Note: the PDK is modified. The flow below ran on ASAP7 with modified .lib files, in which the cells' delays, pin capacitances and power were randomly rescaled. The results are therefore not those of the original ASAP7. The other PDK files (.lef, .gds, wire RC) are unchanged.

===== src/rtl/instr_fetch_unit.sv =====
// Instruction fetch unit: owns the PC, fetches words from imem over req/ack,
// holds each instruction for decode and steps the PC when it is consumed.
module instr_fetch_unit #(
    parameter int              ADDR_W   = 8,
    parameter logic [ADDR_W-1:0] RESET_PC = '0,
    parameter logic [5:0]      HALT_OP  = 6'h3F
) (
    input  logic              In_Clk,
    input  logic              In_Rst_n,
    input  logic              In_Enable,
    output logic              Out_IMemReq,
    output logic [ADDR_W-1:0] Out_IMemAddr,
    input  logic              In_IMemAck,
    input  logic [31:0]       In_IMemData,
    output logic [31:0]       Out_Instr,
    output logic [5:0]        Out_Opcode,
    output logic              Out_InstrValid,
    input  logic              In_InstrTake,
    input  logic              In_PCSrc,
    input  logic              In_JumpPC,
    output logic [ADDR_W-1:0] Out_PC,
    output logic              Out_Halted
);

    typedef enum logic [1:0] {
        IDLE,
        FETCH,
        ISSUE,
        HALT
    } state_t;

    state_t            state;
    logic [ADDR_W-1:0] pc;
    logic [31:0]       instr;
    logic              req;
    logic              valid;
    logic              halted;

    logic [ADDR_W-1:0] pc_inc;
    logic [ADDR_W-1:0] br_off;
    logic [ADDR_W-1:0] next_pc;

    // Next PC on consume; a jump overrides a taken branch
    always_comb begin
        pc_inc = pc + ADDR_W'(1);
        br_off = ADDR_W'({{16{instr[15]}}, instr[15:0]});
        if (In_JumpPC) begin
            next_pc = instr[ADDR_W-1:0];
        end else if (In_PCSrc) begin
            next_pc = pc_inc + br_off;
        end else begin
            next_pc = pc_inc;
        end
    end

    // Sequencer with registered req/valid/halted outputs
    always_ff @(posedge In_Clk or negedge In_Rst_n) begin
        if (!In_Rst_n) begin
            state  <= IDLE;
            pc     <= RESET_PC;
            instr  <= '0;
            req    <= 1'b0;
            valid  <= 1'b0;
            halted <= 1'b0;
        end else begin
            unique case (state)
                IDLE: begin
                    if (In_Enable) begin
                        state <= FETCH;
                        req   <= 1'b1;
                    end
                end
                FETCH: begin
                    if (In_IMemAck) begin
                        instr <= In_IMemData;
                        state <= ISSUE;
                        req   <= 1'b0;
                        valid <= 1'b1;
                    end
                end
                ISSUE: begin
                    if (In_InstrTake) begin
                        pc    <= next_pc;
                        valid <= 1'b0;
                        if (instr[31:26] == HALT_OP) begin
                            state  <= HALT;
                            halted <= 1'b1;
                        end else if (In_Enable) begin
                            state <= FETCH;
                            req   <= 1'b1;
                        end else begin
                            state <= IDLE;
                        end
                    end
                end
                HALT: begin
                    if (!In_Enable) begin
                        state  <= IDLE;
                        halted <= 1'b0;
                    end
                end
                default: begin
                    state <= IDLE;
                    req   <= 1'b0;
                    valid <= 1'b0;
                end
            endcase
        end
    end

    assign Out_IMemReq    = req;
    assign Out_IMemAddr   = pc;
    assign Out_PC         = pc;
    assign Out_Instr      = instr;
    assign Out_Opcode     = instr[31:26];
    assign Out_InstrValid = valid;
    assign Out_Halted     = halted;

endmodule

===== config.mk =====
export PLATFORM = asap7
export DESIGN_NAME = instr_fetch_unit
export DESIGN_NICKNAME = d
export VERILOG_FILES = /design/src/rtl/instr_fetch_unit.sv
export SDC_FILE = /design/constraint.sdc
export NUM_CORES = 1
export LEC_CHECK = 0
export ABC_AREA = 0
export BUFFER_PORTS_ARGS = -buffer_cell BUFx2_ASAP7_75t_R
export CORE_MARGIN = 3
export CORE_UTILIZATION = 58
export CORNER = WC
export CTS_BUF_LIST = BUFx4_ASAP7_75t_R
export DETAILED_ROUTE_END_ITERATION = 7
export GPL_TIMING_DRIVEN = 0
export PLACE_DENSITY_LB_ADDON = 0.1
export SYNTH_ARGS = -nofsm -noshare
export SYNTH_HDL_FRONTEND = slang
export SYNTH_SLANG_ARGS = --single-unit
export TNS_END_PERCENT = 30
export WC_NLDM_LIB_FILES = /design/modified/asap7sc7p5t_AO_RVT_SS_nldm_211120.lib /design/modified/asap7sc7p5t_INVBUF_RVT_SS_nldm_220122.lib /design/modified/asap7sc7p5t_OA_RVT_SS_nldm_211120.lib /design/modified/asap7sc7p5t_SIMPLE_RVT_SS_nldm_211120.lib /design/modified/asap7sc7p5t_SEQ_RVT_SS_nldm_220123.lib

===== constraint.sdc =====
# times in ps, capacitances in fF
create_clock -name In_Clk -period 1430 [get_ports In_Clk]
set_clock_uncertainty 5 [all_clocks]
set_input_delay 214.5 -clock In_Clk [delete_from_list [all_inputs] [get_ports In_Clk]]
set_output_delay 214.5 -clock In_Clk [all_outputs]
set_load 1 [all_outputs]

===== asap7_excerpts/config.mk =====
# From asap7/config.mk (excerpt)
# The design's config.mk overrides what is set with ?=.
export DONT_USE_CELLS          = *x1p*_ASAP7* *xp*_ASAP7*
export DONT_USE_CELLS          += SDF* ICG*
export IO_PLACER_H             ?= M4
export IO_PLACER_V             ?= M5
export PLACE_DENSITY ?= 0.60
export MIN_ROUTING_LAYER       ?= M2
export MIN_CLK_ROUTING_LAYER   ?= M4
export MAX_ROUTING_LAYER       ?= M7

===== asap7_excerpts/tech.lef =====
# From asap7/lef/asap7_tech_1x_201209.lef (excerpt)
LAYER M1
  TYPE ROUTING ;
  DIRECTION VERTICAL ;
  PITCH 0.036 ;
  WIDTH 0.018 ;
END M1
LAYER M2
  TYPE ROUTING ;
  DIRECTION HORIZONTAL ;
  WIDTH 0.018 ;
  PITCH 0.045 0.036 ;
END M2
LAYER M3
  TYPE ROUTING ;
  DIRECTION VERTICAL ;
  PITCH 0.036 ;
  WIDTH 0.018 ;
END M3
LAYER M4
  TYPE ROUTING ;
  DIRECTION HORIZONTAL ;
  PITCH 0.048 ;
  WIDTH 0.024 ;
END M4
LAYER M5
  TYPE ROUTING ;
  DIRECTION VERTICAL ;
  PITCH 0.048 ;
  WIDTH 0.024 ;
END M5
LAYER M6
  TYPE ROUTING ;
  DIRECTION HORIZONTAL ;
  PITCH 0.064 ;
  WIDTH 0.032 ;
END M6
LAYER M7
  TYPE ROUTING ;
  DIRECTION VERTICAL ;
  PITCH 0.064 ;
  WIDTH 0.032 ;
  TYPE ROUTING ;
  DIRECTION VERTICAL ;
END M7
# From asap7/lef/asap7sc7p5t_28_R_1x_220121a.lef (excerpt)
SITE asap7sc7p5t
  CLASS CORE ;
  SIZE 0.054 BY 0.270 ;
END asap7sc7p5t

===== asap7_excerpts/setRC.tcl =====
# From asap7/setRC.tcl (excerpt)
# kohm/um and fF/um, for estimates until the routed wires are extracted.
set_layer_rc -layer M2 -resistance 4.62311E-02 -capacitance 1.84542E-01
set_layer_rc -layer M3 -resistance 3.63251E-02 -capacitance 1.53955E-01
set_layer_rc -layer M4 -resistance 2.03083E-02 -capacitance 1.89434E-01
set_layer_rc -layer M5 -resistance 1.93005E-02 -capacitance 1.71593E-01
set_layer_rc -layer M6 -resistance 1.18619E-02 -capacitance 1.76146E-01
set_layer_rc -layer M7 -resistance 1.25311E-02 -capacitance 1.47030E-01
set_wire_rc -signal -resistance 3.23151E-02 -capacitance 1.73323E-01
set_wire_rc -clock -resistance 5.13971E-02 -capacitance 1.44549E-01

===== asap7_excerpts/modified/cells.lib =====
/* modified .lib: these are not the original PDK's values */
/* An excerpt, not the whole library; the values are the modified ones that the flow read. Cells:
   for some kinds of gate, the type with the most instances after synthesis of the first run. It
   also covers part of the worst setup path after synthesis of the first run. Delay tables are given
   for some arcs of that path, cut to the rows and columns near its slews and loads. Where several
   tables fit an arc's edges, the slowest sets its delay; tables that set no delay on this path are
   left out. Further tables are examples, with their first few index points only. All files have the
   units and conditions of the first. Other cells, attributes and tables are omitted. */
/* /design/modified/asap7sc7p5t_AO_RVT_SS_nldm_211120.lib (modified) */
library (asap7sc7p5t_AO_RVT_SS_nldm_211120) {
  delay_model : table_lookup;
  capacitive_load_unit (1,ff);
  leakage_power_unit : "1pW";
  time_unit : "1ps";
  voltage_unit : "1V";
  nom_voltage : 0.63;
  lu_table_template (delay_template_7x7_x1) {
    variable_1 : input_net_transition;
    variable_2 : total_output_net_capacitance;
  }
  power_lut_template (power_template_7x7_x1) {
    variable_1 : input_transition_time;
    variable_2 : total_output_net_capacitance;
  }
  cell (AO21x1_ASAP7_75t_R) {
    area : 0.08748;
    leakage_power () {
      value : 989.253;
    }
    pin (Y) {
      direction : output;
      function : "(A1 * A2) + (B)";
      timing () {
        related_pin : "A1";
        timing_sense : positive_unate;
        timing_type : combinational;
        cell_rise (delay_template_7x7_x1) {
          index_1 ("5, 10");
          index_2 ("0.72, 1.44, 2.88");
          values ( \
            "16.6807, 20.2302, 26.7698", \
            "17.5343, 21.0859, 27.6246" \
          );
        }
      }
      internal_power () {
        related_pin : "B";
        when : "(!A1 * !A2)";
        rise_power (power_template_7x7_x1) {
          index_1 ("5, 10, 20");
          index_2 ("0.72, 1.44, 2.88");
          values ( \
            "0.073485, 0.0758956, 0.0777379", \
            "0.0713564, 0.0738603, 0.0758767", \
            "0.0674427, 0.0696582, 0.0721668" \
          );
        }
      }
    }
    pin (A1) {
      direction : input;
      capacitance : 0.442475;
      rise_capacitance : 0.442475;
      fall_capacitance : 0.436072;
    }
    pin (A2) {
      direction : input;
      capacitance : 0.454297;
      rise_capacitance : 0.454092;
      fall_capacitance : 0.454297;
    }
    pin (B) {
      direction : input;
      capacitance : 0.455061;
      rise_capacitance : 0.451793;
      fall_capacitance : 0.455061;
    }
  }
}
/* /design/modified/asap7sc7p5t_INVBUF_RVT_SS_nldm_220122.lib (modified) */
library (asap7sc7p5t_INVBUF_RVT_SS_nldm_211120) {
  lu_table_template (delay_template_7x7_x1) {
    variable_1 : input_net_transition;
    variable_2 : total_output_net_capacitance;
  }
  cell (BUFx2_ASAP7_75t_R) {
    area : 0.0729;
    leakage_power () {
      value : 1206.98;
    }
    pin (Y) {
      direction : output;
      function : "A";
    }
    pin (A) {
      direction : input;
      capacitance : 0.43559;
      rise_capacitance : 0.43559;
      fall_capacitance : 0.435482;
    }
  }
  cell (BUFx3_ASAP7_75t_R) {
    area : 0.08748;
    pin (Y) {
      direction : output;
      function : "A";
      timing () {
        related_pin : "A";
        timing_sense : positive_unate;
        timing_type : combinational;
        cell_fall (delay_template_7x7_x1) {
          index_1 ("10, 20");
          index_2 ("1.44, 2.88, 5.76");
          values ( \
            "21.1456, 23.8548, 28.367", \
            "24.0691, 26.781, 31.3043" \
          );
        }
      }
    }
    pin (A) {
      direction : input;
      capacitance : 0.505428;
      rise_capacitance : 0.505384;
      fall_capacitance : 0.505428;
    }
  }
  cell (INVx1_ASAP7_75t_R) {
    area : 0.04374;
    leakage_power () {
      value : 685.943;
    }
    pin (Y) {
      direction : output;
      function : "!A";
      timing () {
        related_pin : "A";
        timing_sense : negative_unate;
        timing_type : combinational;
        cell_rise (delay_template_7x7_x1) {
          index_1 ("5, 10, 20");
          index_2 ("0.72, 1.44");
          values ( \
            "10.7309, 15.7932", \
            "12.6419, 17.7391", \
            "16.4268, 21.6311" \
          );
        }
      }
    }
    pin (A) {
      direction : input;
      capacitance : 0.538252;
      rise_capacitance : 0.538252;
      fall_capacitance : 0.537644;
    }
  }
}
/* /design/modified/asap7sc7p5t_OA_RVT_SS_nldm_211120.lib (modified) */
library (asap7sc7p5t_OA_RVT_SS_nldm_211120) {
  lu_table_template (delay_template_7x7_x1) {
    variable_1 : input_net_transition;
    variable_2 : total_output_net_capacitance;
  }
  cell (OA211x2_ASAP7_75t_R) {
    area : 0.11664;
    leakage_power () {
      value : 2940.58;
    }
    pin (Y) {
      direction : output;
      function : "(A1 * B * C) + (A2 * B * C)";
      timing () {
        related_pin : "A1";
        timing_sense : positive_unate;
        timing_type : combinational;
        cell_rise (delay_template_7x7_x1) {
          index_1 ("5, 10");
          index_2 ("1.44, 2.88");
          values ( \
            "26.4837, 31.0509", \
            "27.455, 32.0109" \
          );
        }
      }
    }
    pin (A1) {
      direction : input;
      capacitance : 0.434417;
      rise_capacitance : 0.432052;
      fall_capacitance : 0.434417;
    }
    pin (A2) {
      direction : input;
      capacitance : 0.462147;
      rise_capacitance : 0.462147;
      fall_capacitance : 0.461715;
    }
    pin (B) {
      direction : input;
      capacitance : 0.350344;
      rise_capacitance : 0.350344;
      fall_capacitance : 0.345538;
    }
    pin (C) {
      direction : input;
      capacitance : 0.36015;
      rise_capacitance : 0.36015;
      fall_capacitance : 0.353538;
    }
  }
}
/* /design/modified/asap7sc7p5t_SIMPLE_RVT_SS_nldm_211120.lib (modified) */
library (asap7sc7p5t_SIMPLE_RVT_SS_nldm_211120) {
  lu_table_template (delay_template_7x7_x1) {
    variable_1 : input_net_transition;
    variable_2 : total_output_net_capacitance;
  }
  power_lut_template (power_template_7x7_x1) {
    variable_1 : input_transition_time;
    variable_2 : total_output_net_capacitance;
  }
  cell (AND2x2_ASAP7_75t_R) {
    area : 0.08748;
    leakage_power () {
      value : 2800.49;
    }
    pin (Y) {
      direction : output;
      function : "(A * B)";
      internal_power () {
        related_pin : "B";
        rise_power (power_template_7x7_x1) {
          index_1 ("5, 10, 20");
          index_2 ("1.44, 2.88, 5.76");
          values ( \
            "0.120798, 0.126061, 0.130736", \
            "0.11932, 0.124235, 0.129038", \
            "0.116231, 0.120783, 0.125317" \
          );
        }
      }
    }
    pin (A) {
      direction : input;
      capacitance : 0.380372;
      rise_capacitance : 0.380372;
      fall_capacitance : 0.371581;
    }
    pin (B) {
      direction : input;
      capacitance : 0.41683;
      rise_capacitance : 0.416405;
      fall_capacitance : 0.41683;
    }
  }
  cell (AND4x1_ASAP7_75t_R) {
    area : 0.10206;
    pin (Y) {
      direction : output;
      function : "(A * B * C * D)";
      timing () {
        related_pin : "D";
        timing_sense : positive_unate;
        timing_type : combinational;
        cell_fall (delay_template_7x7_x1) {
          index_1 ("10, 20, 40");
          index_2 ("0.72, 1.44, 2.88");
          values ( \
            "19.1869, 22.3242, 28.0014", \
            "21.8837, 25.0276, 30.6955", \
            "26.9888, 30.157, 35.8304" \
          );
        }
      }
    }
    pin (A) {
      direction : input;
      capacitance : 0.470102;
      rise_capacitance : 0.469543;
      fall_capacitance : 0.470102;
    }
    pin (B) {
      direction : input;
      capacitance : 0.4343;
      rise_capacitance : 0.4343;
      fall_capacitance : 0.426812;
    }
    pin (C) {
      direction : input;
      capacitance : 0.431213;
      rise_capacitance : 0.431213;
      fall_capacitance : 0.422423;
    }
    pin (D) {
      direction : input;
      capacitance : 0.447509;
      rise_capacitance : 0.447509;
      fall_capacitance : 0.437582;
    }
  }
  cell (MAJx2_ASAP7_75t_R) {
    area : 0.13122;
    leakage_power () {
      value : 2448.49;
    }
    pin (Y) {
      direction : output;
      function : "(A * B) + (A * C) + (B * C)";
      timing () {
        related_pin : "B";
        timing_sense : positive_unate;
        timing_type : combinational;
        when : "(A * !C)";
        cell_fall (delay_template_7x7_x1) {
          index_1 ("20, 40, 80");
          index_2 ("1.44, 2.88");
          values ( \
            "49.8942, 55.623", \
            "56.1443, 61.9618", \
            "67.7748, 73.641" \
          );
        }
      }
    }
    pin (A) {
      direction : input;
      capacitance : 0.400234;
      rise_capacitance : 0.400028;
      fall_capacitance : 0.400234;
    }
    pin (B) {
      direction : input;
      capacitance : 0.753286;
      rise_capacitance : 0.747238;
      fall_capacitance : 0.753286;
    }
    pin (C) {
      direction : input;
      capacitance : 0.635487;
      rise_capacitance : 0.635487;
      fall_capacitance : 0.634258;
    }
  }
  cell (NAND2x1_ASAP7_75t_R) {
    area : 0.08748;
    leakage_power () {
      value : 754.726;
    }
    pin (Y) {
      direction : output;
      function : "(!A) + (!B)";
      timing () {
        related_pin : "A";
        timing_sense : negative_unate;
        timing_type : combinational;
        cell_rise (delay_template_7x7_x1) {
          index_1 ("5, 10");
          index_2 ("0.72, 1.44");
          values ( \
            "13.4356, 17.6959", \
            "14.9114, 19.2082" \
          );
        }
      }
    }
    pin (A) {
      direction : input;
      capacitance : 0.943397;
      rise_capacitance : 0.943397;
      fall_capacitance : 0.910268;
    }
    pin (B) {
      direction : input;
      capacitance : 0.942933;
      rise_capacitance : 0.942839;
      fall_capacitance : 0.942933;
    }
  }
  cell (NOR2x1_ASAP7_75t_R) {
    area : 0.08748;
    leakage_power () {
      value : 1298.43;
    }
    pin (Y) {
      direction : output;
      function : "(!A * !B)";
      timing () {
        related_pin : "B";
        timing_sense : negative_unate;
        timing_type : combinational;
        cell_fall (delay_template_7x7_x1) {
          index_1 ("40, 80");
          index_2 ("0.72, 1.44, 2.88");
          values ( \
            "21.2156, 26.5758, 34.9476", \
            "28.7307, 36.2773, 47.766" \
          );
        }
      }
    }
    pin (A) {
      direction : input;
      capacitance : 0.742762;
      rise_capacitance : 0.721343;
      fall_capacitance : 0.742762;
    }
    pin (B) {
      direction : input;
      capacitance : 0.754967;
      rise_capacitance : 0.754967;
      fall_capacitance : 0.753605;
    }
  }
  cell (OR2x2_ASAP7_75t_R) {
    area : 0.08748;
    pin (Y) {
      direction : output;
      function : "(A) + (B)";
      timing () {
        related_pin : "B";
        timing_sense : positive_unate;
        timing_type : combinational;
        cell_fall (delay_template_7x7_x1) {
          index_1 ("5, 10");
          index_2 ("1.44, 2.88, 5.76");
          values ( \
            "36.1166, 41.5299, 50.4863", \
            "37.4106, 42.8414, 51.7955" \
          );
        }
      }
    }
    pin (A) {
      direction : input;
      capacitance : 0.378427;
      rise_capacitance : 0.371714;
      fall_capacitance : 0.378427;
    }
    pin (B) {
      direction : input;
      capacitance : 0.389457;
      rise_capacitance : 0.389457;
      fall_capacitance : 0.388652;
    }
  }
  cell (OR3x1_ASAP7_75t_R) {
    area : 0.08748;
    leakage_power () {
      value : 1105.6;
    }
    pin (Y) {
      direction : output;
      function : "(A) + (B) + (C)";
    }
    pin (A) {
      direction : input;
      capacitance : 0.439343;
      rise_capacitance : 0.439343;
      fall_capacitance : 0.438751;
    }
    pin (B) {
      direction : input;
      capacitance : 0.408722;
      rise_capacitance : 0.403447;
      fall_capacitance : 0.408722;
    }
    pin (C) {
      direction : input;
      capacitance : 0.409139;
      rise_capacitance : 0.401992;
      fall_capacitance : 0.409139;
    }
  }
  cell (TIEHIx1_ASAP7_75t_R) {
    area : 0.04374;
    leakage_power () {
      value : 0.756108;
    }
    pin (H) {
      direction : output;
      function : "1";
    }
  }
  cell (XNOR2x1_ASAP7_75t_R) {
    area : 0.17496;
    pin (Y) {
      direction : output;
      function : "(A * B) + (!A * !B)";
      timing () {
        related_pin : "B";
        timing_sense : positive_unate;
        timing_type : combinational;
        when : "A";
        cell_fall (delay_template_7x7_x1) {
          index_1 ("10, 20, 40, 80");
          index_2 ("0.72, 1.44");
          values ( \
            "31.2221, 35.5044", \
            "35.3501, 39.637", \
            "42.9504, 47.1974", \
            "53.7613, 58.1157" \
          );
        }
      }
    }
    pin (A) {
      direction : input;
      capacitance : 1.32344;
      rise_capacitance : 1.31209;
      fall_capacitance : 1.32344;
    }
    pin (B) {
      direction : input;
      capacitance : 1.33182;
      rise_capacitance : 1.32635;
      fall_capacitance : 1.33182;
    }
  }
  cell (XNOR2x2_ASAP7_75t_R) {
    area : 0.16038;
    leakage_power () {
      value : 3673.56;
    }
    pin (Y) {
      direction : output;
      function : "(A * B) + (!A * !B)";
    }
    pin (A) {
      direction : input;
      capacitance : 0.857081;
      rise_capacitance : 0.856308;
      fall_capacitance : 0.857081;
    }
    pin (B) {
      direction : input;
      capacitance : 0.815851;
      rise_capacitance : 0.815851;
      fall_capacitance : 0.734966;
    }
  }
}
/* /design/modified/asap7sc7p5t_SEQ_RVT_SS_nldm_220123.lib (modified) */
library (asap7sc7p5t_SEQ_RVT_SS_nldm_220123) {
  lu_table_template (delay_template_7x7) {
    variable_1 : input_net_transition;
    variable_2 : total_output_net_capacitance;
  }
  power_lut_template (passive_power_template_7x1) {
    variable_1 : input_transition_time;
  }
  cell (DFFASRHQNx1_ASAP7_75t_R) {
    area : 0.37908;
    leakage_power () {
      value : 5045.53;
    }
    pin (QN) {
      direction : output;
      function : "IQN";
      timing () {
        related_pin : "CLK";
        timing_sense : non_unate;
        timing_type : rising_edge;
        cell_rise (delay_template_7x7) {
          index_1 ("5, 10, 20");
          index_2 ("2.88, 5.76");
          values ( \
            "112.548, 138.433", \
            "114.698, 140.582", \
            "119.022, 144.906" \
          );
        }
      }
    }
    pin (CLK) {
      direction : input;
      capacitance : 0.351525;
      rise_capacitance : 0.351525;
      fall_capacitance : 0.351051;
      internal_power () {
        when : "(!D * !RESETN * !SETN * !QN)";
        rise_power (passive_power_template_7x1) {
          index_1 ("5, 10, 20");
          values ( \
            "0.284439, 0.282333, 0.278996" \
          );
        }
      }
    }
    pin (D) {
      direction : input;
      capacitance : 0.427527;
      rise_capacitance : 0.427527;
      fall_capacitance : 0.422571;
    }
    pin (RESETN) {
      direction : input;
      capacitance : 0.57026;
      rise_capacitance : 0.57026;
      fall_capacitance : 0.567863;
    }
    pin (SETN) {
      direction : input;
      capacitance : 0.831392;
      rise_capacitance : 0.831392;
      fall_capacitance : 0.830979;
    }
    ff (IQN,IQNN) {
      clear : "!SETN";
      clocked_on : "CLK";
      next_state : "!D";
      preset : "!RESETN";
    }
  }
}

# results with the modified .lib
# [The excerpt's cells in the synthesized netlist of the first run]
[synth_cell_usage] lib_cell="INVx1" n=50 total_area_um2=2.187
[synth_cell_usage] lib_cell="DFFASRHQNx1" n=45 total_area_um2=17.059
[synth_cell_usage] lib_cell="AO21x1" n=45 total_area_um2=3.937
[synth_cell_usage] lib_cell="AND2x2" n=37 total_area_um2=3.237
[synth_cell_usage] lib_cell="BUFx2" n=30 total_area_um2=2.187
[synth_cell_usage] lib_cell="NAND2x1" n=9 total_area_um2=0.787
[synth_cell_usage] lib_cell="OR3x1" n=8 total_area_um2=0.700
[synth_cell_usage] lib_cell="OR2x2" n=7 total_area_um2=0.612
[synth_cell_usage] lib_cell="XNOR2x2" n=6 total_area_um2=0.962
[synth_cell_usage] lib_cell="NOR2x1" n=6 total_area_um2=0.525
[synth_cell_usage] lib_cell="OA211x2" n=5 total_area_um2=0.583
[synth_cell_usage] lib_cell="XNOR2x1" n=4 total_area_um2=0.700
[synth_cell_usage] lib_cell="MAJx2" n=4 total_area_um2=0.525
[synth_cell_usage] lib_cell="AND4x1" n=4 total_area_um2=0.408
[synth_cell_usage] lib_cell="BUFx3" n=1 total_area_um2=0.087
[synth_cell_usage] lib_cell="TIEHIx1" n=1 total_area_um2=0.044
[synth_cell_usage] lib_cell="other types (21)" n=44 total_area_um2=5.963
[synth_cell_usage] lib_cell="total" n=306 total_area_um2=40.503

# [Cell delays on the worst setup path before layout of the first run]
# Ideal clock, no wire load.
[synth_launch] path_kind="register to register" launch_clk_at_ps=0.0
[synth_path_arcs] lib_cell="DFFASRHQNx1" pins="CLK to QN" edges="rise to rise" input_transition_ps=0.0 load_cap_fF=3.30 arc_delay_ps=114.1
[synth_path_arcs] lib_cell="XNOR2x2" pins="B to Y" edges="rise to fall" input_transition_ps=78.6 load_cap_fF=2.27 arc_delay_ps=82.1
[synth_path_arcs] lib_cell="FAx1" pins="B to CON" edges="fall to rise" input_transition_ps=27.4 load_cap_fF=1.86 arc_delay_ps=55.2
[synth_path_arcs] lib_cell="FAx1" pins="B to CON" edges="rise to fall" input_transition_ps=92.8 load_cap_fF=2.27 arc_delay_ps=67.9
[synth_path_arcs] lib_cell="NOR2x1" pins="B to Y" edges="fall to rise" input_transition_ps=78.1 load_cap_fF=3.02 arc_delay_ps=49.4
[synth_path_arcs] lib_cell="NOR2x1" pins="B to Y" edges="rise to fall" input_transition_ps=65.4 load_cap_fF=0.75 arc_delay_ps=26.3
[synth_path_arcs] lib_cell="MAJx2" pins="B to Y" edges="fall to fall" input_transition_ps=26.4 load_cap_fF=1.76 arc_delay_ps=53.2
[synth_path_arcs] lib_cell="XNOR2x1" pins="B to Y" edges="fall to fall" input_transition_ps=22.4 load_cap_fF=1.16 arc_delay_ps=38.9
[synth_path_arcs] lib_cell="AND4x1" pins="D to Y" edges="fall to fall" input_transition_ps=25.8 load_cap_fF=0.39 arc_delay_ps=21.9
[synth_path_arcs] lib_cell="OR2x2" pins="B to Y" edges="fall to fall" input_transition_ps=7.6 load_cap_fF=0.41 arc_delay_ps=32.9
[synth_path_arcs] lib_cell="OR3x1" pins="C to Y" edges="fall to fall" input_transition_ps=13.0 load_cap_fF=0.51 arc_delay_ps=45.0
[synth_path_arcs] lib_cell="BUFx3" pins="A to Y" edges="fall to fall" input_transition_ps=17.4 load_cap_fF=0.42 arc_delay_ps=21.4
[synth_capture] arrival_time_ps=608.3 required_time_ps=1413.1 slack_ps=804.7

# results with the modified .lib
==> metrics.txt, run 1 <==
Layout area overhead 27.6%; commonest non-fill, non-tap cell in the layout BUFx2; M3 routed WL 421 µm; Initial Util 0.601; M4 routed WL 185 µm; drt first pass iters 4; H-tree depth 2; GRT overflow 0; Via Count 3151; most frequent cells in the layout 123 x BUFx2, 50 x INVx1, 45 x DFFASRHQNx1, 45 x TIEHIx1, 45 x AO21x1; HPWL after DPL about 850 µm; Iteration-0 DRC Markers between 60 and 70; area leader, netlist DFFASRHQNx1; vias per cell 6.17; placer congestion estimate 0.554; R2R setup slack 765 ps; CTS tree built; antenna viol nets, final 0; diode count 0; overall routing resource usage 0.0591; Int Power 126 µW; CTS resizes 0; combinational fraction of design power 0.550; library cells used by synthesis 37; WHS 84.2 ps; # IOs 96; Post-Route WL between 1000 and 1500 µm; synth top area cells DFFASRHQNx1 42%, AO21x1 9.7%, AND2x2 8.0%, BUFx2 5.4%, INVx1 5.4%; Core ar. 67.4 µm²; Max Freq 1500 MHz; Crit Path Category reg2reg; Worst Hold Class reg2reg; final hold viol count 0; period utilisation layout 0.465; number of fillers in the final layout around 380; Period minus WS final 665 ps; startpoint class of the critical path flip-flop; predominant post-synthesis flop cell DFFASRHQNx1; Worst-Skew Late Latency approximately 63 ps; Slew Limit Fails 0; Sequential cell area 17.1 µm²; Lkg Pwr 0.491 µW; Yosys top cell area share 0.421; layout cell share with drive strength beyond 1 0.450; Reg power frac 0.372; Highest Signal Layer M5; Cells after Synth 306; Max FO, Critical Path 5; pre-CTS setup slack 771 ps; Die H between 10 and 15 µm; CTS sink count 45; Setup Buffers After CTS 0; PD cells 3680 nW/µm²; DRC 0; yosys warns 1; Psw 64.0 µW; hold buffer count at CTS 0; status complete, no violations; total power 190 µW; RSZ-0062 raised after global routing no; port bufs 93; share of the yosys chip area belonging to registers 0.421; TritonCTS Buffers 5; final cell count without fillers 511; # setup viols final 0; largest net degree at the start of global routing 46; area of the multi-input gates 18.5 µm²; max_cap viols 0; Switching Share 0.337; synthesized area a little over 40 µm²; Synth Register Bits 45; Clock Pin Slew Worst Setup and Hold Paths between 20 and 30 ps; headroom to the max-slew limit 0.338; Avg Inst Size Synth 0.132 µm²; maximum VDD drop between 0.8 and 0.9 mV; critical path required time 1485 ps; wire per inst 1.98 µm; vias in the first global route 3037; worst-margin pin slew roughly 210 ps; first-pass GRT wire length 1590 µm; Die X ~14 µm; Crit. End Element flip-flop; crit path DAT slightly above 700 ps; NumNets Final 491; clock share of power 0.078; M2 WL 322 µm; clk buf depth 2; Setup TNS 0 ps; final worst slack 765 ps; die area 206 µm²; Root Buffer BUFx4; row count 30; Post-Place Cells 503; asr flop ratio synth 1.00
## final cells by class
class | count | area share
clock inverter | 3 | 0.00451
sequential | 45 | 0.330
multi-input combinational | 175 | 0.358
inverter | 52 | 0.0446
tap | 60 | 0.0338
timing repair buffer | 93 | 0.131
tie | 45 | 0.0381
buffer | 33 | 0.0496
clock buffer | 5 | 0.00987
## through the flow
stage	utilization	cell area [µm²]
floorplan	-	42.4
finish	0.768	51.7
detailed placement	0.756	51.0
global placement	0.756	51.0
global route	0.768	51.7
CTS	0.768	51.7
## cells in the mapped netlist (3+ instances only)
library cell and number:
INVx1 50, AO21x1 45, DFFASRHQNx1 45, AND2x2 37
BUFx2 30, NAND2x1 9, OR3x1 8, AND3x1 7
OR2x2 7, NOR2x1 6, XNOR2x2 6, OA211x2 5
AND4x1 4, MAJx2 4, OAI21x1 4, XNOR2x1 4
AO221x1 3, NAND3x1 3
## power groups by stage
stage          sequential (µW)  clock, µW  combinational [µW]
5_1_grt                   71.6       15.7                 112
2_1_floorplan             70.5          0                74.8
3_5_place_dp              71.7          0                 106
6_report                  70.7       14.9                 105
4_1_cts                   70.7       15.2                 106
3_3_place_gp              71.3          0                 104
## registers in the layout (all words and copies together), names as in the netlist
register and cells:
Out_Instr 32, Out_IMemAddr 8, state 2, Out_Halted 1
Out_IMemReq 1, Out_InstrValid 1
## logic make-up after synthesis
logic type | synth area share
and+or+nand+nor | 0.197
buffers and inverters | 0.120
AOI/OAI and AO/OA | 0.189
DFF | 0.421
xor gates and xnor gates | 0.0493
adders and majority gates | 0.0230
other | 0.00108
## metal layers
metal | GRT usage | up-vias
M7 | 0 | -
M6 | 0 | 0
M5 | 0.0285 | 0
M4 | 0.0518 | 54
M3 | 0.102 | 228
M2 | 0.111 | 1668
M1 | - | 1201
## worst paths after layout
kind / from / to / cells after the start
worst min register to register: Out_Halted$_DFFE_PN0P_ / Out_Halted$_DFFE_PN0P_ / 1
worst min-delay path: Out_Halted$_DFFE_PN0P_ / Out_Halted$_DFFE_PN0P_ / 1
min in group asynchronous: In_Rst_n / Out_Instr[17]$_DFFE_PN0P_ / 1
max in group asynchronous: In_Rst_n / Out_Instr[1]$_DFFE_PN0P_ / 1
worst max register to register: Out_IMemAddr[1]$_DFFE_PN0P_ / Out_IMemAddr[5]$_DFFE_PN0P_ / 11
worst max-delay path: Out_IMemAddr[1]$_DFFE_PN0P_ / Out_IMemAddr[5]$_DFFE_PN0P_ / 11
## worst max-delay path, cell delays in order, from the launching register on
cell,delay [ps]
DFFASRHQNx1,132
XNOR2x2,86
FAx1,59
FAx1,74
NOR2x1,54
NOR2x1,31
MAJx2,55
XNOR2x1,40
AND4x1,23
OR2x2,33
OR3x1,46
BUFx3,22
Power figures use the tool's default switching activity.
==> inputs of run 2 (changes only) <==
--- a/config.mk
+++ b/config.mk
@@ -8,7 +8,7 @@
 export ABC_AREA = 0
 export BUFFER_PORTS_ARGS = -buffer_cell BUFx2_ASAP7_75t_R
 export CORE_MARGIN = 3
-export CORE_UTILIZATION = 58
+export CORE_UTILIZATION = 54
 export CORNER = WC
 export CTS_BUF_LIST = BUFx4_ASAP7_75t_R
 export DETAILED_ROUTE_END_ITERATION = 7
==> constraint.sdc (replaced) <==
# times in ps, capacitances in fF
create_clock -name In_Clk -period 620 [get_ports In_Clk]
set_clock_uncertainty 5 [all_clocks]
set_input_delay 93 -clock In_Clk [delete_from_list [all_inputs] [get_ports In_Clk]]
set_output_delay 93 -clock In_Clk [all_outputs]
set_load 1 [all_outputs]
# results with the modified .lib
==> run 2 against run 1 <==
  * Critical path depth is 2 higher
  * Total power is 140% higher
  * Die area grew 4.3%
  * Global-route usage is 0.056 points lower
  * Cell area grew 2.3%
  * Sequential cell count is the same
  * First-iteration DRC count increased by 35%
  * Sequential share of layout area shrank 0.73 points
  * Maximum frequency rose by 11%
  * Register-to-register slack worse by 750 ps
  * Combinational power up 140%
  * Utilization shrank 3.2 points
  * Largest cell class unchanged
==> metrics.txt, run 2 (synthesis gave the netlist of run 1 again) <==
die area 215 µm²; Root Buffer BUFx4; largest net degree at the start of global routing 46; drt first pass iters 3; M2 WL just over 300 µm; PD cells 8580 nW/µm²; row count 31; final hold viol count 0; Crit Path Category reg2reg; CTS tree built; worst-margin pin slew 205 ps; M3 routed WL between 400 and 500 µm; TritonCTS Buffers 5; clk buf depth 2; headroom to the max-slew limit 0.361; number of fillers in the final layout 415; overall routing resource usage 0.0585; Core ar. 71.9 µm²; maximum VDD drop 2.07 mV; Slew Limit Fails 0; post-route cell area 52.9 µm²; layout cell share with drive strength beyond 1 0.467; NumNets Final about 500; Max FO, Critical Path 6; critical path required time about 680 ps; max_cap viols 0; Worst Hold Class in2reg; antenna viol nets, final 0; DRC 0; diode count 0; port bufs 93; GRT overflow 0; Post-Route WL 1030 µm; Max Freq 1670 MHz; vias per cell 6.05; Lkg Pwr 0.505 µW; hold path startpoint In_Enable; Clock Pin Slew Worst Setup and Hold Paths 31 ps; Via Count 3176; commonest non-fill, non-tap cell in the layout BUFx2; Die X 14.7 µm; M4 routed WL 165 µm; dpl cell area 51.0 µm²; # IOs 96; final worst slack 19.9 ps; most frequent cells in the layout 123 x BUFx2, 50 x INVx1, 45 x DFFASRHQNx1, 45 x TIEHIx1, 45 x AO21x1; Layout area overhead 30.5%; period utilisation layout 0.968; Die H 14.7 µm; Crit. End Element flip-flop; Iteration-0 DRC Markers 93; H-tree depth 2; hold buffer count at CTS 0; pre-CTS setup slack -32.7 ps; crit path from Out_IMemAddr[0]$_DFFE_PN0P_; max reg flops 32; crit path DAT 656 ps; Highest Signal Layer M5; CTS sink count 45; HPWL after DPL 852 µm; startpoint class of the critical path flip-flop; placer congestion estimate 0.542; vias in the first global route 3037; WHS 38.6 ps; wire per inst 1.96 µm; R2R Path Start Out_IMemAddr[0]$_DFFE_PN0P_; # setup viols final 0; status complete, no violations; first-pass GRT wire length 1580 µm; Initial Util 0.564; Worst-Skew Late Latency 64 ps; Period minus WS final approximately 600 ps
## run 2: cell count changes in the layout (fill, tap and decap cells not counted), sizes merged
cell,change
BUF,+12
## run 2: routing by layer
layer,up-vias,GRT usage
M4,60,0.0485
M1,1226,-
M6,0,0
M2,1687,0.102
M3,203,0.108
M7,-,0
M5,0,0.0319
## run 2: layout make-up
class	count	area, µm²	area share
multi-input combinational	175	18.6	0.352
tie	45	1.97	0.0372
clock buffer	5	0.510	0.00965
sequential	45	17.1	0.323
timing repair buffer	105	7.83	0.148
inverter	52	2.30	0.0436
clock inverter	3	0.233	0.00441
tap	62	1.81	0.0342
buffer	33	2.57	0.0485
## run 2: path summary, 6_finish.rpt
check / slack [ps] / to / depth (start not counted)
max: 20 / Out_IMemAddr[5]$_DFFE_PN0P_ / 13
min: 39 / state[0]$_DFFE_PN0P_ / 3
max reg2reg: 20 / Out_IMemAddr[5]$_DFFE_PN0P_ / 13
min reg2reg: 85 / Out_Halted$_DFFE_PN0P_ / 1
max in group asynchronous: 513 / Out_Instr[3]$_DFFE_PN0P_ / 1
min in group asynchronous: 44 / Out_Instr[17]$_DFFE_PN0P_ / 1
## run 2: repair_timing
item	in CTS	in global routing
endpoints found under the hold margin	0	0
pin swaps	3	7
resized for setup	0	1
setup endpoints to repair	2	1
setup buffers	4	8
## run 2: stage by stage
step           TNS (ps)  instances  utilization  power, µW
2_1_floorplan         0        350            -        335
3_3_place_gp      -21.8        505        0.710        404
3_5_place_dp      -36.5        505        0.710        408
4_1_cts               0        517        0.725        448
5_1_grt          -0.130        525        0.736        475
6_report              0        525        0.736        454
## run 2: power by group
group	switching, µW	internal, µW	leakage (µW)
Combinational	116	141	0.367
Clock	20.2	14.5	0.00871
Sequential	14.4	147	0.130
Total	150	303	0.505
## run 2: worst max-delay path, cell delays in order (launching register included)
cell         delay, ps
DFFASRHQNx1        103
BUFx6f              28
XNOR2x2             67
FAx1                57
FAx1                56
BUFx3               36
NOR2x2              17
NOR2x1              16
MAJx2               50
XNOR2x1             41
AND4x1              21
OR2x2               35
OR3x1               43
BUFx3               22
==> inputs of run 3 (changes only) <==
--- a/config.mk
+++ b/config.mk
@@ -6,12 +6,12 @@
 export NUM_CORES = 1
 export LEC_CHECK = 0
 export ABC_AREA = 0
-export BUFFER_PORTS_ARGS = -buffer_cell BUFx2_ASAP7_75t_R
 export CORE_MARGIN = 3
-export CORE_UTILIZATION = 54
+export CORE_UTILIZATION = 62
 export CORNER = WC
 export CTS_BUF_LIST = BUFx4_ASAP7_75t_R
 export DETAILED_ROUTE_END_ITERATION = 7
+export DONT_BUFFER_PORTS = 1
 export GPL_TIMING_DRIVEN = 0
 export PLACE_DENSITY_LB_ADDON = 0.1
 export SYNTH_ARGS = -nofsm -noshare
# results with the modified .lib
==> run 3 against run 2 <==
  * Utilization shrank 1.1 points
  * Sequential cell count is the same
  * Worst setup slack gained 1.2 ps
  * First-iteration DRC count shrank 33%
  * Clock-buffer cell count grew 1
  * Routed wire length shrank 5.2%
  * Register-to-register slack is essentially flat
  * Sequential power is essentially flat
==> metrics.txt, run 3 (synthesis gave the netlist of run 1 again) <==
antenna viol nets, final 0; Crit Path Category reg2reg; clk buf depth 2; # setup viols final 0; worst-margin pin slew 201 ps; R2R Path Start Out_IMemAddr[0]$_DFFE_PN0P_; status complete, no violations; overall routing resource usage 0.0592; NumNets Final 406; vias in the first global route approximately 2700; Max FO, Critical Path 8; Iteration-0 DRC Markers 62; vias per cell between 6 and 7; Initial Util 0.643; most frequent cells in the layout 49 x INVx1, 45 x DFFASRHQNx1, 45 x TIEHIx1, 45 x AO21x1, 37 x AND2x2; pre-CTS setup slack -27.3 ps; critical path required time 677 ps; Root Buffer BUFx4; worst hold path depth 2; worst reg2reg path endpoint Out_IMemAddr[5]$_DFFE_PN0P_; max reg flops 32; number of buffers and inverters on the critical path 3; Max Freq 1670 MHz; Slew Limit Fails 0; WHS roughly 13 ps; Critical Path Slowest Stage Cell DFFASRHQNx1; Post-Route WL around 980 µm; TritonCTS Buffers 5; HPWL after DPL 795 µm; Die H 14.1 µm; dpl cell area 44.1 µm²; Crit. End Element flip-flop; diode count 0; port bufs 0; H-tree depth 2; placer congestion estimate 0.546; first-pass GRT wire length 1460 µm; CP max stage delay roughly 100 ps; crit path DAT 656 ps; GRT overflow 0; drt first pass iters 4; PD cells 8850 nW/µm²; Core ar. around 63 µm²; wire per inst 2.30 µm; CTS tree built; Worst-Skew Late Latency 63 ps; largest net degree at the start of global routing 46; startpoint class of the critical path flip-flop; final hold viol count 0; R2R depth 13; CP top delay family adder cells; Post-Place Cells 408; Lkg Pwr 0.436 µW; final cell count without fillers around 420; crit path from Out_IMemAddr[0]$_DFFE_PN0P_; maximum VDD drop roughly 1.9 mV; post-route cell area between 40 and 50 µm²; die area between 150 and 200 µm²; commonest non-fill, non-tap cell in the layout INVx1; Die X 14.1 µm; RSZ-0062 raised after global routing no; final worst slack roughly 21 ps; Layout area overhead 12.7%; # IOs 96; Period minus WS final 599 ps; max_cap viols 0; layout cell share with drive strength beyond 1 0.328; headroom to the max-slew limit 0.370; Clock Pin Slew Worst Setup and Hold Paths a little under 30 ps; DRC 0; period utilisation layout 0.966; Hold EP state[0]$_DFFE_PN0P_; CTS sink count 45; Worst Hold Class in2reg; critical-path cell list BUFx6f -> XNOR2x2 -> FAx1 -> FAx1 -> BUFx3 -> AOI221x1 -> NOR2x1 -> MAJx2 -> XNOR2x1 -> AND4x1 -> OR2x2 -> OR3x1 -> BUFx3; Setup TNS 0 ps; Via Count about 2800; R2R setup slack 21 ps; hold path startpoint In_Enable; row count 29
-- run 3: repair_timing --
action,CTS,global route
setup buffers,5,2
endpoints found under the hold margin,45,0
pin swaps,2,2
endpoints found under the setup margin,2,1
hold buffers,1,0
gates resized for setup,1,1
-- run 3: how the worst max path moves through the flow --
stage	to	slack, ps	cells past startpoint
4_1_cts	Out_IMemAddr[5]$_DFFE_PN0P_	4	13
3_3_place_gp	Out_IMemAddr[5]$_DFFE_PN0P_	-21	11
2_1_floorplan	Out_IMemAddr[5]$_DFFE_PN0P_	5	11
3_5_place_dp	Out_IMemAddr[5]$_DFFE_PN0P_	-27	12
5_1_grt	Out_IMemAddr[5]$_DFFE_PN0P_	4	13
6_report	Out_IMemAddr[5]$_DFFE_PN0P_	21	13
-- run 3: through the flow --
stage	total power [µW]	utilization
after floorplan	335	-
after global placement	359	0.700
after detailed placement	362	0.700
after CTS	404	0.721
after global routing	423	0.725
final	404	0.725
-- run 3: power by group --
part,total [µW],switching [µW],internal [µW]
Sequential,161,13.9,147
Clock,35.4,19.1,16.3
Combinational,207,106,101
Total,404,139,264
-- run 3: routing by layer --
metal | track usage | up-vias | routed length [µm]
M5 | 0.0255 | 0 | 73
M4 | 0.0565 | 70 | 186
M6 | 0 | 0 | 0
M3 | 0.108 | 202 | 428
M1 | - | 1031 | -
M7 | 0 | - | 0
M2 | 0.103 | 1464 | 288
-- run 3: layout make-up --
type / instances / area [µm²]
fillers: 352 / 17.4
repair buffers: 8 / 0.685
multi-input cells: 175 / 18.6
well taps: 58 / 1.69
plain buffers: 33 / 2.57
inverters: 52 / 2.32
tie cells: 45 / 1.97
clock buffers: 6 / 0.612
clock inverters: 2 / 0.160
flip-flops and latches: 45 / 17.1
